## config.mk

```make
export PLATFORM = asap7
export DESIGN_NAME = bin_gray_stepper
export DESIGN_NICKNAME = d
export VERILOG_FILES = /design/src/rtl/bin_gray_pkg.sv /design/src/rtl/edge_sync.sv /design/src/rtl/bin_gray_stepper.sv
export SDC_FILE = /design/constraint.sdc
export NUM_CORES = 1
export LEC_CHECK = 0
export BUFFER_PORTS_ARGS = -buffer_cell BUFx2_ASAP7_75t_R
export CAP_MARGIN = 20
export CELL_PAD_IN_SITES_DETAIL_PLACEMENT = 0
export CELL_PAD_IN_SITES_GLOBAL_PLACEMENT = 1
export CORE_MARGIN = 3
export CORE_UTILIZATION = 42
export CORNER = WC
export DETAILED_ROUTE_END_ITERATION = 7
export PLACE_DENSITY = 0.9
export SETUP_SLACK_MARGIN = 40.0
export SKIP_LAST_GASP = 1
export SLEW_MARGIN = 20
export SYNTH_ARGS = -nofsm -noshare
export SYNTH_HDL_FRONTEND = slang
export SYNTH_SLANG_ARGS = --single-unit
```

## constraint.sdc

```tcl
# times in ps, capacitances in fF
create_clock -name clk -period 899 [get_ports clk]
set_input_delay 0 -clock clk [delete_from_list [all_inputs] [get_ports clk]]
set_output_delay 0 -clock clk [all_outputs]
set_load 2 [all_outputs]
```

## src/rtl/bin_gray_pkg.sv

```systemverilog
// Shared constants and helpers for the slow-edge binary/Gray stepper.
// Holds default sizes, count direction codes and the bin2gray function.
package bin_gray_pkg;

  localparam int DEF_WIDTH       = 4;
  localparam int DEF_SYNC_STAGES = 2;

  // Widest counter bin2gray can encode; callers zero-extend and truncate.
  localparam int GRAY_MAX_W = 32;

  localparam logic DIR_UP = 1'b1;
  localparam logic DIR_DN = 1'b0;

  // Zero-extension is harmless: the top Gray bit becomes b[msb] ^ 0.
  function automatic logic [GRAY_MAX_W-1:0] bin2gray(
    input logic [GRAY_MAX_W-1:0] b
  );
    return b ^ (b >> 1);
  endfunction

endpackage

```

## src/rtl/edge_sync.sv

```systemverilog
// Synchronizer chain plus rising-edge detector for an async level input.
// Ports: clk, rst (sync, active-high), i_async level in, o_step 1-cycle pulse.
module edge_sync #(
  parameter int STAGES = 2
) (
  input  logic clk,
  input  logic rst,
  input  logic i_async,
  output logic o_step
);

  logic [STAGES-1:0] r_sync;
  logic              r_hist;

  always_ff @(posedge clk) begin
    if (rst) begin
      r_sync <= '0;
      r_hist <= 1'b0;
    end else begin
      r_sync <= {r_sync[STAGES-2:0], i_async};
      r_hist <= r_sync[STAGES-1];
    end
  end

  assign o_step = r_sync[STAGES-1] & ~r_hist;

endmodule

```

## src/rtl/bin_gray_stepper.sv

```systemverilog
// Steps a binary counter on each rising edge of a slow square wave sampled
// in the clk domain and presents the count in binary and Gray code.
// Ports: clk, rst (sync, active-high), slow_clk (async level), en, up_dn,
//   load, load_val[WIDTH], bin_out[WIDTH], gray_out[WIDTH], step_o, wrap_o.
// Optional macro GRAY_CHECK_EN adds sticky output gray_err, set when a
//   step-driven update changes gray_out in other than exactly one bit.
module bin_gray_stepper
  import bin_gray_pkg::*;
#(
  parameter int WIDTH       = DEF_WIDTH,
  parameter int SYNC_STAGES = DEF_SYNC_STAGES
) (
  input  logic             clk,
  input  logic             rst,
  input  logic             slow_clk,
  input  logic             en,
  input  logic             up_dn,
  input  logic             load,
  input  logic [WIDTH-1:0] load_val,
  output logic [WIDTH-1:0] bin_out,
  output logic [WIDTH-1:0] gray_out,
  output logic             step_o,
  output logic             wrap_o
`ifdef GRAY_CHECK_EN
  ,
  output logic             gray_err
`endif
);

  logic             w_step;
  logic             w_step_upd;
  logic             w_wrap_nxt;
  logic [WIDTH-1:0] w_dec_inc;
  logic [WIDTH-1:0] w_bin_nxt;
  logic [WIDTH-1:0] w_gray_nxt;

  logic [WIDTH-1:0] r_bin;
  logic [WIDTH-1:0] r_gray;
  logic             r_step;
  logic             r_wrap;

  edge_sync #(
    .STAGES (SYNC_STAGES)
  ) u_edge_sync (
    .clk     (clk),
    .rst     (rst),
    .i_async (slow_clk),
    .o_step  (w_step)
  );

  always_comb begin
    w_dec_inc  = (up_dn == DIR_DN) ? r_bin - WIDTH'(1)
                                   : r_bin + WIDTH'(1);
    // Load wins over a coincident step; that step is simply dropped.
    w_step_upd = w_step & en & ~load;
    w_wrap_nxt = w_step_upd &
                 ((up_dn == DIR_UP) ? (&r_bin) : ~(|r_bin));
    w_bin_nxt  = r_bin;
    if (load)
      w_bin_nxt = load_val;
    else if (w_step_upd)
      w_bin_nxt = w_dec_inc;
  end

  // Gray is encoded from the next binary value so both land together.
  assign w_gray_nxt = WIDTH'(bin2gray(GRAY_MAX_W'(w_bin_nxt)));

  always_ff @(posedge clk) begin
    if (rst) begin
      r_bin  <= '0;
      r_gray <= '0;
      r_step <= 1'b0;
      r_wrap <= 1'b0;
    end else begin
      r_bin  <= w_bin_nxt;
      r_gray <= w_gray_nxt;
      r_step <= w_step;
      r_wrap <= w_wrap_nxt;
    end
  end

  assign bin_out  = r_bin;
  assign gray_out = r_gray;
  assign step_o   = r_step;
  assign wrap_o   = r_wrap;

`ifdef GRAY_CHECK_EN
  logic r_gray_err;

  always_ff @(posedge clk) begin
    if (rst)
      r_gray_err <= 1'b0;
    else if (w_step_upd &&
             ($countones(r_gray ^ w_gray_nxt) != 1))
      r_gray_err <= 1'b1;
  end

  assign gray_err = r_gray_err;
`endif

endmodule

```

## asap7_excerpts/config.mk

```make
# Excerpt of asap7/config.mk
# The design's config.mk overrides what is set with ?=.
export DONT_USE_CELLS          = *x1p*_ASAP7* *xp*_ASAP7*
export DONT_USE_CELLS          += SDF* ICG*
export IO_PLACER_H             ?= M4
export IO_PLACER_V             ?= M5
export PLACE_DENSITY ?= 0.60
export MIN_ROUTING_LAYER       ?= M2
export MIN_CLK_ROUTING_LAYER   ?= M4
export MAX_ROUTING_LAYER       ?= M7
```

## asap7_excerpts/tech.lef

```lef
# Excerpt of asap7/lef/asap7_tech_1x_201209.lef
LAYER M2
  TYPE ROUTING ;
  DIRECTION HORIZONTAL ;
  WIDTH 0.018 ;
  PITCH 0.045 0.036 ;
END M2
LAYER M3
  TYPE ROUTING ;
  DIRECTION VERTICAL ;
  PITCH 0.036 ;
  WIDTH 0.018 ;
END M3
LAYER M4
  TYPE ROUTING ;
  DIRECTION HORIZONTAL ;
  PITCH 0.048 ;
  WIDTH 0.024 ;
END M4
LAYER M5
  TYPE ROUTING ;
  DIRECTION VERTICAL ;
  PITCH 0.048 ;
  WIDTH 0.024 ;
END M5
LAYER M6
  TYPE ROUTING ;
  DIRECTION HORIZONTAL ;
  PITCH 0.064 ;
  WIDTH 0.032 ;
END M6
LAYER M7
  TYPE ROUTING ;
  DIRECTION VERTICAL ;
  PITCH 0.064 ;
  WIDTH 0.032 ;
  TYPE ROUTING ;
  DIRECTION VERTICAL ;
END M7
# Excerpt of asap7/lef/asap7sc7p5t_28_R_1x_220121a.lef
SITE asap7sc7p5t
  CLASS CORE ;
  SIZE 0.054 BY 0.270 ;
END asap7sc7p5t
```

## asap7_excerpts/setRC.tcl

```tcl
# Excerpt of asap7/setRC.tcl
# Resistance in kohm and capacitance in fF, per um of wire. Final timing uses extracted values instead.
set_layer_rc -layer M2 -resistance 4.62311E-02 -capacitance 1.84542E-01
set_layer_rc -layer M3 -resistance 3.63251E-02 -capacitance 1.53955E-01
set_layer_rc -layer M4 -resistance 2.03083E-02 -capacitance 1.89434E-01
set_layer_rc -layer M5 -resistance 1.93005E-02 -capacitance 1.71593E-01
set_layer_rc -layer M6 -resistance 1.18619E-02 -capacitance 1.76146E-01
set_layer_rc -layer M7 -resistance 1.25311E-02 -capacitance 1.47030E-01
set_wire_rc -signal -resistance 3.23151E-02 -capacitance 1.73323E-01
set_wire_rc -clock -resistance 5.13971E-02 -capacitance 1.44549E-01
```

## asap7_excerpts/cells.lib

```liberty
/* Excerpt of the cell library that the flow read, with its values unchanged. Cells: for some kinds
   of gate, the type with the most total area after synthesis of run 1. It also covers part of the
   worst setup path after layout of run 1. Delay tables are given for some arcs of that path, cut to
   the rows and columns near its slews and loads. Where several tables fit an arc's edges, the
   slowest sets its delay; tables that set no delay on this path are left out. The other tables are
   samples, cut to their first index points. Units and nominal conditions, the same in each file,
   are given once. Everything else is left out. */
/* asap7/lib/NLDM/asap7sc7p5t_AO_RVT_SS_nldm_211120.lib.gz */
library (asap7sc7p5t_AO_RVT_SS_nldm_211120) {
  delay_model : table_lookup;
  capacitive_load_unit (1,ff);
  leakage_power_unit : "1pW";
  time_unit : "1ps";
  voltage_unit : "1V";
  nom_temperature : 100;
  nom_voltage : 0.63;
  operating_conditions (PVT_0P63V_100C) {
    process : 1;
    temperature : 100;
    voltage : 0.63;
  }
  lu_table_template (delay_template_7x7_x1) {
    variable_1 : input_net_transition;
    variable_2 : total_output_net_capacitance;
  }
  cell (AO21x2_ASAP7_75t_R) {
    area : 0.10206;
    pin (Y) {
      direction : output;
      function : "(A1 * A2) + (B)";
      max_capacitance : 92.16;
      timing () {
        related_pin : "A2";
        timing_sense : positive_unate;
        timing_type : combinational;
        cell_rise (delay_template_7x7_x1) {
          index_1 ("10, 20, 40");
          index_2 ("2.88, 5.76");
          values ( \
            "36.6639, 46.7387", \
            "39.844, 49.9204", \
            "46.1308, 56.1774" \
          );
        }
      }
    }
    pin (A1) {
      direction : input;
      capacitance : 0.514953;
    }
    pin (A2) {
      direction : input;
      capacitance : 0.529686;
    }
    pin (B) {
      direction : input;
      capacitance : 0.530288;
    }
  }
}
/* asap7/lib/NLDM/asap7sc7p5t_INVBUF_RVT_SS_nldm_220122.lib.gz */
library (asap7sc7p5t_INVBUF_RVT_SS_nldm_211120) {
  lu_table_template (delay_template_7x7_x1) {
    variable_1 : input_net_transition;
    variable_2 : total_output_net_capacitance;
  }
  cell (INVx1_ASAP7_75t_R) {
    area : 0.04374;
    leakage_power () {
      value : 707.158;
    }
    pin (Y) {
      direction : output;
      function : "!A";
      max_capacitance : 46.08;
    }
    pin (A) {
      direction : input;
      capacitance : 0.578766;
    }
  }
  cell (INVx2_ASAP7_75t_R) {
    area : 0.05832;
    pin (Y) {
      direction : output;
      function : "!A";
      max_capacitance : 92.16;
      timing () {
        related_pin : "A";
        timing_sense : negative_unate;
        timing_type : combinational;
        cell_fall (delay_template_7x7_x1) {
          index_1 ("40, 80, 160");
          index_2 ("2.88, 5.76");
          values ( \
            "22.8326, 31.5101", \
            "31.2309, 43.3065", \
            "42.288, 59.2652" \
          );
        }
      }
    }
    pin (A) {
      direction : input;
      capacitance : 1.10936;
    }
  }
}
/* asap7/lib/NLDM/asap7sc7p5t_SEQ_RVT_SS_nldm_220123.lib */
library (asap7sc7p5t_SEQ_RVT_SS_nldm_220123) {
  lu_table_template (delay_template_7x7) {
    variable_1 : input_net_transition;
    variable_2 : total_output_net_capacitance;
  }
  power_lut_template (passive_power_template_7x1) {
    variable_1 : input_transition_time;
  }
  cell (DFFHQNx1_ASAP7_75t_R) {
    area : 0.2916;
    leakage_power () {
      value : 3148.24;
    }
    pin (QN) {
      direction : output;
      function : "IQN";
      max_capacitance : 46.08;
      timing () {
        related_pin : "CLK";
        timing_sense : non_unate;
        timing_type : rising_edge;
        cell_rise (delay_template_7x7) {
          index_1 ("10, 20, 40, 80");
          index_2 ("1.44, 2.88, 5.76");
          values ( \
            "78.3365, 90.8545, 111.962", \
            "82.0118, 94.5251, 115.641", \
            "88.81, 101.323, 122.435", \
            "99.1698, 111.686, 132.8" \
          );
        }
      }
    }
    pin (CLK) {
      direction : input;
      capacitance : 0.446638;
      internal_power () {
        when : "(!D * !QN)";
        fall_power (passive_power_template_7x1) {
          index_1 ("5, 10, 20");
          values ( \
            "0.451302, 0.449199, 0.445102" \
          );
        }
      }
    }
    pin (D) {
      direction : input;
      capacitance : 0.524726;
    }
    ff (IQN,IQNN) {
      clocked_on : "CLK";
      next_state : "!D";
    }
  }
}
/* asap7/lib/NLDM/asap7sc7p5t_SIMPLE_RVT_SS_nldm_211120.lib.gz */
library (asap7sc7p5t_SIMPLE_RVT_SS_nldm_211120) {
  lu_table_template (delay_template_7x7_x1) {
    variable_1 : input_net_transition;
    variable_2 : total_output_net_capacitance;
  }
  power_lut_template (power_template_7x7_x1) {
    variable_1 : input_transition_time;
    variable_2 : total_output_net_capacitance;
  }
  cell (AND2x2_ASAP7_75t_R) {
    area : 0.08748;
    leakage_power () {
      value : 2258.46;
    }
    pin (Y) {
      direction : output;
      function : "(A * B)";
      max_capacitance : 92.16;
      internal_power () {
        related_pin : "B";
        rise_power (power_template_7x7_x1) {
          index_1 ("5, 10");
          index_2 ("1.44, 2.88, 5.76");
          values ( \
            "0.138848, 0.144898, 0.150271", \
            "0.13715, 0.142799, 0.148319" \
          );
        }
      }
    }
    pin (A) {
      direction : input;
      capacitance : 0.447496;
    }
    pin (B) {
      direction : input;
      capacitance : 0.490388;
    }
  }
  cell (AND4x1_ASAP7_75t_R) {
    area : 0.10206;
    pin (Y) {
      direction : output;
      function : "(A * B * C * D)";
      max_capacitance : 46.08;
      timing () {
        related_pin : "D";
        timing_sense : positive_unate;
        timing_type : combinational;
        cell_rise (delay_template_7x7_x1) {
          index_1 ("10, 20, 40");
          index_2 ("1.44, 2.88");
          values ( \
            "51.027, 62.0362", \
            "52.9465, 63.9305", \
            "56.275, 67.2258" \
          );
        }
      }
    }
    pin (A) {
      direction : input;
      capacitance : 0.553061;
    }
    pin (B) {
      direction : input;
      capacitance : 0.510941;
    }
    pin (C) {
      direction : input;
      capacitance : 0.507309;
    }
    pin (D) {
      direction : input;
      capacitance : 0.526481;
    }
  }
  cell (FAx1_ASAP7_75t_R) {
    area : 0.20412;
    pin (CON) {
      direction : output;
      function : "(!A * !B) + (!A * !CI) + (!B * !CI)";
      max_capacitance : 46.08;
      timing () {
        related_pin : "B";
        timing_sense : negative_unate;
        timing_type : combinational;
        when : "(!A * CI)";
        cell_rise (delay_template_7x7_x1) {
          index_1 ("20, 40, 80");
          index_2 ("1.44, 2.88, 5.76");
          values ( \
            "44.8425, 63.7825, 100.404", \
            "50.8346, 69.5097, 106.348", \
            "63.4268, 82.0602, 118.709" \
          );
        }
      }
    }
    pin (SN) {
      direction : output;
      function : "(A * B * !CI) + (A * !B * CI) + (!A * B * CI) + (!A * !B * !CI)";
      max_capacitance : 46.08;
    }
    pin (A) {
      direction : input;
      capacitance : 1.68142;
    }
    pin (B) {
      direction : input;
      capacitance : 1.83977;
    }
    pin (CI) {
      direction : input;
      capacitance : 1.3961;
    }
  }
  cell (NOR2x1_ASAP7_75t_R) {
    area : 0.08748;
    leakage_power () {
      value : 1352.53;
    }
    pin (Y) {
      direction : output;
      function : "(!A * !B)";
      max_capacitance : 46.08;
    }
    pin (A) {
      direction : input;
      capacitance : 0.940205;
    }
    pin (B) {
      direction : input;
      capacitance : 0.955654;
    }
  }
  cell (XNOR2x1_ASAP7_75t_R) {
    area : 0.17496;
    leakage_power () {
      value : 3323.63;
    }
    pin (Y) {
      direction : output;
      function : "(A * B) + (!A * !B)";
      max_capacitance : 46.08;
    }
    pin (A) {
      direction : input;
      capacitance : 1.3931;
    }
    pin (B) {
      direction : input;
      capacitance : 1.40192;
    }
  }
  cell (XOR2x1_ASAP7_75t_R) {
    area : 0.17496;
    pin (Y) {
      direction : output;
      function : "(A * !B) + (!A * B)";
      max_capacitance : 46.08;
      timing () {
        related_pin : "B";
        timing_sense : positive_unate;
        timing_type : combinational;
        when : "!A";
        cell_rise (delay_template_7x7_x1) {
          index_1 ("40, 80");
          index_2 ("0.72, 1.44");
          values ( \
            "36.2971, 41.0464", \
            "44.405, 49.2344" \
          );
        }
      }
    }
    pin (A) {
      direction : input;
      capacitance : 1.40758;
    }
    pin (B) {
      direction : input;
      capacitance : 1.41527;
    }
  }
}
```

# Cells and area after synthesis of run 1, for the excerpt's cell types
[synth_cell_usage]
columns = ["lib_cell", "n", "area_um2"]
rows = [
  ["DFFHQNx1", 12, 3.499],
  ["AND2x2", 6, 0.525],
  ["NOR2x1", 6, 0.525],
  ["XNOR2x1", 3, 0.525],
  ["AND4x1", 3, 0.306],
  ["INVx1", 7, 0.306],
  ["INVx2", 4, 0.233],
  ["FAx1", 1, 0.204],
  ["XOR2x1", 1, 0.175],
  ["AO21x2", 1, 0.102],
  ["types not in the excerpt (18)", 23, 2.654],
  ["total", 67, 9.054],
]

# Slew, load and delay along the final worst setup path of run 1
# Extracted parasitics: loads include the wires, and delays are computed at the effective capacitance, not at the whole load.
[layout_path_start]
path_type = "register to register"
launch_clk_at_ps = 62.1
[layout_path_arcs]
columns = ["lib_cell", "pins", "edges", "input_wire_delay_ps", "in_slew_ps", "load_cap_fF", "arc_delay_ps"]
rows = [
  ["DFFHQNx1", "CLK -> QN", "rise -> rise", 0.0, 38.6, 2.74, 99.5],
  ["INVx2", "A -> Y", "rise -> fall", 0.2, 57.4, 3.11, 27.2],
  ["FAx1", "B -> CON", "fall -> rise", 0.3, 29.5, 1.61, 49.9],
  ["XOR2x1", "B -> Y", "rise -> rise", 0.1, 76.5, 0.65, 43.2],
  ["AND4x1", "D -> Y", "rise -> rise", 0.0, 25.9, 1.57, 54.8],
  ["XNOR2x1", "B -> Y", "rise -> rise", 0.1, 35.9, 0.63, 35.1],
  ["AO21x2", "A2 -> Y", "rise -> rise", 0.0, 32.7, 3.84, 47.0],
  ["XNOR2x1", "A -> Y", "rise -> rise", 0.4, 36.1, 0.97, 38.2],
  ["AND2x4", "B -> Y", "rise -> rise", 0.0, 35.4, 0.64, 32.1],
]
[layout_path_end]
t_arrival_ps = 490.4
required_ps = 942.5
setup_slack_ps = 452.2

==> flow_metrics.tcl, run 1 <==
set metrics [dict create \
    clock_tree.root_cell "BUFx2" \
    clk_path_buf_depth 2 \
    start_util 0.4566 \
    ys_seq_area_frac 0.3865 \
    r2r_setup_slack_ps 452 \
    io_buffers 19 \
    grt_pass1_vias 608 \
    grt_start_max_net_pins 9 \
    die_area_um2 113.3 \
    required_ps 943 \
    routedWlPerCell_um 1.444 \
    drt_wl_total_um 182 \
    clkTransAtPathRegs_ps 39 \
    vias_per_cell 4.667 \
    grt_setup_unrepaired "false" \
    design_area_um2 11.88 \
    whs_ps 6.362 \
    grt-ovfl-total 0 \
    drt_iter0_markers 20 \
    die_width_um 10.64 \
    r2r_end "gray_out[2]$_SDFF_PP0_" \
    cp-end-kind "register" \
    worstSetupStartpoint "bin_out[0]$_SDFF_PP0_" \
    reg2reg_from "bin_out[0]$_SDFF_PP0_" \
    grt_pass1_wl_um 289 \
    synth_seq_cells 12 \
    synth_top_area_share 0.3865 \
    slew_headroom 0.7571 \
    cts.sinks 12 \
    min_path_type "in -> reg" \
    finalWorstSetupSlack_ps 452.2 \
    placed_cells_incl_taps 115 \
    ys_top_cells_by_area "DFFHQNx1, AND2x2, NOR2x1" \
    skew_ps 5.290 \
    worst_slew_pin_slew_ps 77.74 \
    cts_max_level 1 \
    syn_area_um2 9.054 \
    coreArea_um2 19.83 \
    synth_area_leader_cell "DFFHQNx1" \
    die_h_um 10.64 \
    drive_gt1_frac 0.5638 \
    place_ws_ps 457.2 \
    vdd_drop_max_uv 694.4 \
    max_freq_ghz 2.238 \
    fillers 103 \
    syn-num-nets 78 \
    clock_latency_ps 62 \
    ys_types 28 \
    pin_count 20 \
    crit_end "gray_out[2]$_SDFF_PP0_" \
    cts_buffers 3 \
    rows 16 \
    cp_max_fo 3 \
    cap_violations 0 \
    post-route-drc-count 0 \
    syn_to_final_growth_pct 31.24 \
    final-setup-viol-count 0 \
    status "completed" \
    gp_congestion 0.4936 \
    tns_ps 0 \
    p_leak_nw 139.6 \
    startpoint_type "register" \
    finalHoldViolCount 0 \
    diodes 0 \
    powerDensity_nw_per_um2 2473 \
    post-dp-hpwl_um 156.4 \
    ff2ff_path_depth 8 \
    synthCells 67 \
    instances_no_fill 126 \
    postSynthAreaPerCell_um2 0.1351 \
    cts_tree "done" \
    ant_nets 0 \
    period_share 0.4970 \
    worstSetupPathType "reg -> reg" \
    ys_warn_count 1 \
    num_vias 588 \
    drv_slew 0 \
    dr.pass1.iters 2 \
    timing.final.crit_period_ps 446.8 \
    dpl_cell_area_um2 11.04 \
    grtUsageTotal 0.02132 \
    nNetsFinal 106 \
    cp_data_arrival_time_ps 490 \
    cts_resized 0 \
]
[metal layers]
layer	track usage	vias to the layer above	routed length, µm
M3	0.03721	31	75
M6	0	0	0
M1	-	253	-
M4	0.02210	11	34
M5	0.01042	0	9
M7	0	-	0
M2	0.03638	293	62
[cells in the mapped netlist]
library cell	number
DFFHQNx1	12
INVx1	7
AND2x2	6
NOR2x1	6
INVx2	4
AND4x1	3
XNOR2x1	3
AND2x4	2
AND4x2	2
AO21x1	2
NAND2x1	2
OA21x2	2
AND3x1	1
AND3x2	1
AO21x2	1
AOI211x1	1
BUFx2	1
BUFx5	1
BUFx6f	1
FAx1	1
INVx3	1
INVx4	1
NAND3x1	1
OA211x2	1
OAI21x1	1
XNOR2x2	1
XOR2x1	1
XOR2x2	1
[kinds of logic after synthesis]
kind of cell,after synthesis,share of synthesized area
buffers and inverters,16,0.1143
AOI/OAI and AO/OA,8,0.09823
DFF,12,0.3865
xor gates and xnor gates,6,0.1127
and+or+nand+nor,24,0.2657
adders and majority gates,1,0.02254
[report_power, final]
part / total (mW) / leakage [nW] / switching, mW / internal (mW)
Sequential: 0.0138 / 32.8 / 0.000491 / 0.0133
Combinational: 0.00693 / 102 / 0.00313 / 0.00370
Clock: 0.00864 / 4.71 / 0.00440 / 0.00424
Total: 0.0294 / 140 / 0.00802 / 0.0212
[timing repair]
action	in CTS	in global routing
hold buffers	6	1
setup buffers	0	0
setup endpoints to repair	0	0
endpoints found under the hold margin	6	1
[worst max-delay path: stages (launching register included)]
cell and delay, ps:
DFFHQNx1 100, INVx2 27, FAx1 50, XOR2x1 43
AND4x1 55, XNOR2x1 35, AO21x2 47, XNOR2x1 38
AND2x4 32
[worst min-delay path by stage]
| stage | cells after the start | startpoint | to |
|---|---|---|---|
| after floorplan | 1 | slow_clk | u_edge_sync.r_sync[0]$_SDFF_PP0_ |
| after global placement | 2 | slow_clk | u_edge_sync.r_sync[0]$_SDFF_PP0_ |
| after detailed placement | 2 | slow_clk | u_edge_sync.r_sync[0]$_SDFF_PP0_ |
| after CTS | 3 | en | wrap_o$_SDFF_PP0_ |
| after global routing | 3 | load | bin_out[0]$_SDFF_PP0_ |
| final | 3 | load | bin_out[0]$_SDFF_PP0_ |
[sequential cells by signal (all words and copies together), names as in the netlist]
signal,count
bin_out,4
gray_out,3
u_edge_sync.r_hist,1
step_o,1
u_edge_sync.r_sync,2
wrap_o,1
[cells in the final DEF (no fill, tap or decap), types with 2 or more instances in the layout]
master    synthesis  routed
INVx2             4       4
AND2x2            6       6
AND4x1            3       3
INVx1             7       7
BUFx2             1      29
XNOR2x1           3       3
AO21x1            2       2
AND2x4            2       2
NAND2x1           2       2
OA21x2            2       2
AND4x2            2       2
NOR2x1            6       6
DFFHQNx1         12      12
[per-stage QoR]
stage / power (mW) / utilization
2_1_floorplan: 0.01935 / -
4_1_cts: 0.02953 / 0.5956
6_report: 0.02939 / 0.5993
5_1_grt: 0.03032 / 0.5993
3_5_place_dp: 0.02092 / 0.5566
3_3_place_gp: 0.02086 / 0.5566
[layout make-up]
class,count,area [µm²],area share
clock buffers,4,0.3353,0.02822
well taps,32,0.9331,0.07853
flip-flops and latches,12,3.499,0.2945
repair buffers,26,1.895,0.1595
inverters,13,0.6998,0.05890
multi-input cells,39,4.520,0.3804
(Power assumes the default switching activity.)
==> run 2, diff against run 1 <==
--- a/config.mk
+++ b/config.mk
@@ -10,10 +10,10 @@
 export CELL_PAD_IN_SITES_DETAIL_PLACEMENT = 0
 export CELL_PAD_IN_SITES_GLOBAL_PLACEMENT = 1
 export CORE_MARGIN = 3
-export CORE_UTILIZATION = 42
+export CORE_UTILIZATION = 39
 export CORNER = WC
 export DETAILED_ROUTE_END_ITERATION = 7
-export PLACE_DENSITY = 0.9
+export PLACE_DENSITY = 0.85
 export SETUP_SLACK_MARGIN = 40.0
 export SKIP_LAST_GASP = 1
 export SLEW_MARGIN = 20
==> constraint.sdc (replaced) <==
# times in ps, capacitances in fF
create_clock -name clk -period 450 [get_ports clk]
set_input_delay 0 -clock clk [delete_from_list [all_inputs] [get_ports clk]]
set_output_delay 0 -clock clk [all_outputs]
set_load 2 [all_outputs]
==> run 2 against run 1 <==
Compared with the run above: non-clock buffer count up 4; hold slack worse by 5.3 ps; clock power up 93%; fmax up 6.5%; worst setup slack worse by 420 ps; via count up 3.1%; critical path type unchanged; largest cell class unchanged; highest routed layer unchanged.
==> flow_metrics.tcl, run 2 (synthesis results as in run 1) <==
set metrics [dict create \
    rows 16 \
    clkTransAtPathRegs_ps 36 \
    clock_latency_ps 61 \
    startpoint_type "register" \
    grt-ovfl-total 0 \
    coreArea_um2 20.53 \
    period_share 0.9321 \
    post-route-drc-count 0 \
    place_ws_ps 22.47 \
    cp_max_fo 3 \
    worst_slew_pin_slew_ps 81.96 \
    post-dp-hpwl_um 160.5 \
    num_vias 606 \
    max_freq_ghz 2.384 \
    drt_wl_total_um 194 \
    die_area_um2 117.0 \
    grtUsageTotal 0.02190 \
    tns_ps 0 \
    drv_slew 0 \
    io_buffers 19 \
    drt_iter0_markers 20 \
    p_leak_nw 146.1 \
    cp-end-kind "register" \
    min_path_type "in -> reg" \
    top_layer_used "M5" \
    largest_reg_flops 4 \
    nNetsFinal 110 \
    cts.sinks 12 \
    placed_cells_incl_taps 116 \
    instances_no_fill 130 \
    vdd_drop_max_uv 1737 \
    skew_ps 4.663 \
    clock_tree.root_cell "BUFx2" \
    wl_m3_um 80 \
    finalHoldViolCount 0 \
    clk_path_buf_depth 2 \
    dr.pass1.iters 2 \
    grt_setup_unrepaired "true" \
    vias_per_cell 4.662 \
    gp_congestion 0.4860 \
    die_h_um 10.82 \
    drive_gt1_frac 0.5918 \
    slowest_delay_ps 90 \
    r2r_setup_slack_ps 31 \
    cts_tree "done" \
    final-setup-viol-count 0 \
    routedWlPerCell_um 1.492 \
    layout_commonest_cell "BUFx2" \
    powerDensity_nw_per_um2 4826 \
    grt_pass1_wl_um 312 \
    diodes 0 \
    pin_count 20 \
    crit_chain "INVx2 -> FAx1 -> XOR2x2 -> AND4x1 -> XNOR2x1 -> AO21x2 -> XNOR2x1 -> AND2x4" \
    slew_headroom 0.7439 \
    ff2ff_path_depth 8 \
    wl_m2_um 69 \
    grt_start_max_net_pins 9 \
    die_width_um 10.82 \
    ant_nets 0 \
    finalWorstSetupSlack_ps 30.57 \
    worstSetupPathType "reg -> reg" \
    dr_wl_m4_um 32 \
    hp-start "load_val[1]" \
    required_ps 492 \
    cp_common_cell "XNOR2x1" \
    start_util 0.4410 \
    hold_depth 4 \
    status "completed" \
    most-common-layout-cells "BUFx2, DFFHQNx1, INVx1" \
    cts_max_level 1 \
    reg2reg_from "bin_out[1]$_SDFF_PP0_" \
    cts_buffers 3 \
    timing.final.crit_period_ps 419.4 \
    cp_data_arrival_time_ps 462 \
    worstSetupStartpoint "bin_out[1]$_SDFF_PP0_" \
    grt_pass1_vias 643 \
    slowest_stage "DFFHQNx1" \
    syn_to_final_growth_pct 34.30 \
    cap_violations 0 \
    fillers 115 \
]
## run 2: cell count changes in the layout (fill, tap and decap cells not counted)
| cell | before | now |
|---|---|---|
| XOR2x1 | 1 | 0 |
| BUFx2 | 29 | 33 |
| XOR2x2 | 1 | 2 |
## run 2: worst paths after layout
path	endpoint
setup / recovery	gray_out[2]$_SDFF_PP0_
hold / removal	bin_out[1]$_SDFF_PP0_
setup reg to reg	gray_out[2]$_SDFF_PP0_
hold reg to reg	u_edge_sync.r_hist$_SDFF_PP0_
## run 2: metrics by stage
stage / area, µm² / util / hold slack [ps] / power [mW]
finish: 12.16 / 0.5923 / 1.034 / 0.05868
global route: 12.16 / 0.5923 / 2.878 / 0.06046
CTS: 12.16 / 0.5923 / 0.9786 / 0.05903
detailed placement: 11.11 / 0.5412 / 35.83 / 0.04182
global placement: 11.11 / 0.5412 / 35.63 / 0.04169
floorplan: 9.054 / - / 9.625 / 0.03854
## run 2: worst max-delay path: cells and delay by family, from the launching register on
kind,cells,cell delay (ps)
simple gates,2,85
buf+inv,1,24
fa+ha+maj,1,30
xor+xnor,3,127
flops,1,90
compound gates,1,44
## run 2: layout make-up
| class | instances | area (µm²) | share of cell area |
|---|---|---|---|
| sequential | 12 | 3.499 | 0.2878 |
| timing repair buffer | 30 | 2.187 | 0.1799 |
| tap | 32 | 0.9331 | 0.07674 |
| multi-input combinational | 39 | 4.505 | 0.3705 |
| clock buffer | 4 | 0.3353 | 0.02758 |
| inverter | 13 | 0.6998 | 0.05755 |
## run 2: report_power, final
group	internal [mW]	total (mW)	switching [mW]
Sequential	0.0266	0.0275	0.000903
Combinational	0.00792	0.0145	0.00645
Clock	0.00846	0.0167	0.00821
## run 2: layer usage
layer	global-route usage	up-vias
M1	-	263
M2	0.03735	309
M3	0.03839	25
M4	0.02535	9
M5	0.007810	0
M6	0	0
M7	0	-
## run 2: what timing repair did
| action | 4_1_cts | 5_1_grt |
|---|---|---|
| hold buffers | 6 | 0 |
| pin swaps | 4 | 1 |
| hold endpoints to repair | 6 | 0 |
| endpoints found under the setup margin | 2 | 3 |
| setup buffers | 4 | 0 |
| resized for setup | 1 | 0 |
==> run 3, diff against run 2 <==
--- a/config.mk
+++ b/config.mk
@@ -10,13 +10,15 @@
 export CELL_PAD_IN_SITES_DETAIL_PLACEMENT = 0
 export CELL_PAD_IN_SITES_GLOBAL_PLACEMENT = 1
 export CORE_MARGIN = 3
-export CORE_UTILIZATION = 39
+export CORE_UTILIZATION = 37
 export CORNER = WC
 export DETAILED_ROUTE_END_ITERATION = 7
-export PLACE_DENSITY = 0.85
+export PLACE_DENSITY = 0.83
 export SETUP_SLACK_MARGIN = 40.0
 export SKIP_LAST_GASP = 1
 export SLEW_MARGIN = 20
 export SYNTH_ARGS = -nofsm -noshare
 export SYNTH_HDL_FRONTEND = slang
+export SYNTH_HIERARCHICAL = 1
+export SYNTH_MINIMUM_KEEP_SIZE = 0
 export SYNTH_SLANG_ARGS = --single-unit
==> run 3 against run 2 <==
Compared with the run above: wire length down 7.7%; worst setup slack lost 4.3 ps; sequential cell count unchanged; critical path depth unchanged; fmax down 1.0%; via count is 1.7% lower; register-to-register slack lost 4 ps; clock-buffer cell count stayed put; critical endpoint unchanged.
==> flow_metrics.tcl, run 3 <==
set metrics [dict create \
    gp_congestion 0.4684 \
    cts_tree "done" \
    drv_slew 0 \
    crit_end "gray_out[2]$_SDFF_PP0_" \
    status "completed" \
    ys_top_cells_by_area "DFFHQNx1, XNOR2x2, NOR2x1" \
    coreArea_um2 22.06 \
    syn-num-nets 81 \
    vdd_drop_max_uv 2319 \
    synth_seq_cells 12 \
    drt_wl_total_um 179 \
    slew_headroom 0.7444 \
    final-setup-viol-count 0 \
    ys_types 19 \
    num_vias 596 \
    drive_gt1_frac 0.5631 \
    post-dp-hpwl_um 146.5 \
    clkTransAtPathRegs_ps 32 \
    rows 17 \
    dr.pass1.iters 2 \
    postSynthAreaPerCell_um2 0.1254 \
    skew_ps 4.319 \
    start_util 0.3979 \
    most-common-layout-cells "BUFx2, DFFHQNx1, INVx1" \
    layout_commonest_cell "BUFx2" \
    grt_setup_unrepaired "true" \
    r2r_setup_slack_ps 26 \
    cap_violations 0 \
    diodes 0 \
    vias_per_cell 4.350 \
    ys_top_cells_by_count "DFFHQNx1, INVx1, NOR2x1" \
    post-route-drc-count 0 \
    whs_ps 4.051 \
    grt_pass1_vias 625 \
    syn_to_final_growth_pct 39.20 \
    io_buffers 19 \
    cp-end-kind "register" \
    total_power_uw 58.93 \
    timing.final.crit_period_ps 423.7 \
    worstSetupPathType "reg -> reg" \
    cts_max_level 1 \
    grtUsageTotal 0.01868 \
    cp_max_fo 3 \
    clock_latency_ps 59 \
    syn_area_um2 8.777 \
    cp_data_arrival_time_ps 469 \
    ys_warn_count 33 \
    synth_most_common_cell "DFFHQNx1" \
    period_share 0.9415 \
    max_freq_ghz 2.360 \
    clock_tree.root_cell "BUFx2" \
    fillers 137 \
    nNetsFinal 115 \
    finalHoldViolCount 0 \
    synth_top_area_share 0.3987 \
    grt_pass1_wl_um 276 \
    powerDensity_nw_per_um2 4823 \
    synth_area_leader_cell "DFFHQNx1" \
    grt-ovfl-total 0 \
    synthArstFlopShare 0 \
    largest_reg_flops 4 \
    pin_count 20 \
    final_util 0.5539 \
    drt_iter0_markers 22 \
    worstSetupStartpoint "bin_out[0]$_SDFF_PP0_" \
    synthCells 70 \
    die_width_um 10.87 \
    r2r_end "gray_out[2]$_SDFF_PP0_" \
    grt_start_max_net_pins 10 \
    die_h_um 10.87 \
    reg2reg_from "bin_out[0]$_SDFF_PP0_" \
    clk_path_buf_depth 2 \
    die_area_um2 118.2 \
    cts.sinks 12 \
    ant_nets 0 \
    p_leak_nw 145.0 \
    required_ps 495 \
    ff2ff_path_depth 8 \
    tns_ps 0 \
    cts_buffers 3 \
    worst_slew_pin_slew_ps 81.78 \
    min_path_type "in -> reg" \
    startpoint_type "register" \
    ys_seq_area_frac 0.3987 \
    finalWorstSetupSlack_ps 26.32 \
    synthFlopType "DFFHQNx1" \
    place_ws_ps 12.10 \
    routedWlPerCell_um 1.307 \
]
-- run 3: kinds of logic after synthesis --
logic type | count (synthesis) | share of synthesized area
AO/OA/AOI/OAI | 7 | 0.07807
buffers and inverters | 18 | 0.1047
AND/OR/NAND/NOR | 26 | 0.2857
adder cells (fa/ha/maj) | 1 | 0.02326
XOR/XNOR | 6 | 0.1096
flip-flops | 12 | 0.3987
-- run 3: layout make-up --
cell class / count / area (µm²) / area share
multi-input combinational: 40 / 4.359 / 0.3568
sequential: 12 / 3.499 / 0.2864
timing repair buffer: 31 / 2.260 / 0.1850
tap: 34 / 0.9914 / 0.08115
inverter: 16 / 0.7727 / 0.06325
clock buffer: 4 / 0.3353 / 0.02745
-- run 3: worst min path at each step --
stage	cells after the start	slack, ps	from	to
2_1_floorplan	1	-7	rst	u_edge_sync/r_hist$_SDFF_PP0_
3_3_place_gp	2	34	slow_clk	u_edge_sync/r_sync[0]$_SDFF_PP0_
3_5_place_dp	2	34	slow_clk	u_edge_sync/r_sync[0]$_SDFF_PP0_
4_1_cts	4	0.5	load_val[2]	bin_out[2]$_SDFF_PP0_
5_1_grt	4	6	load_val[1]	bin_out[1]$_SDFF_PP0_
6_report	4	4	load_val[1]	bin_out[1]$_SDFF_PP0_
-- run 3: worst max-delay path, cell delays in order (launching register included) --
cell and delay, ps:
DFFHQNx1 92, INVx2 21, FAx1 35, XNOR2x2 63
NOR2x1 19, XNOR2x2 56, OA21x2 44, XOR2x2 53
AND2x4 26
-- run 3: metal layers --
layer | wire length, µm | vias to the layer above | GRT usage
M7 | 0 | - | 0
M6 | 0 | 0 | 0
M5 | 20 | 0 | 0.009000
M4 | 27 | 10 | 0.02314
M3 | 70 | 25 | 0.03101
M2 | 60 | 287 | 0.03047
M1 | - | 274 | -
-- run 3: timing repair --
item / in CTS / in global routing
pin swaps: 0 / 1
hold buffers: 7 / 1
setup endpoints to repair: 2 / 2
gates resized for setup: 0 / 0
endpoints found under the hold margin: 7 / 1
setup buffers: 2 / 2
-- run 3: through the flow --
stage               cell area [µm²]  cells
floorplan                     8.777     70
global placement              11.01    121
detailed placement            11.01    121
CTS                           12.00    134
global route                  12.22    137
finish                        12.22    137
-- run 3: where the power goes --
group	total [mW]	internal (mW)	switching (mW)	leakage, nW
registers	0.0276	0.0267	0.000802	32.9
clock network	0.0161	0.00846	0.00768	4.71
logic	0.0152	0.00863	0.00648	107
total	0.0589	0.0438	0.0150	145
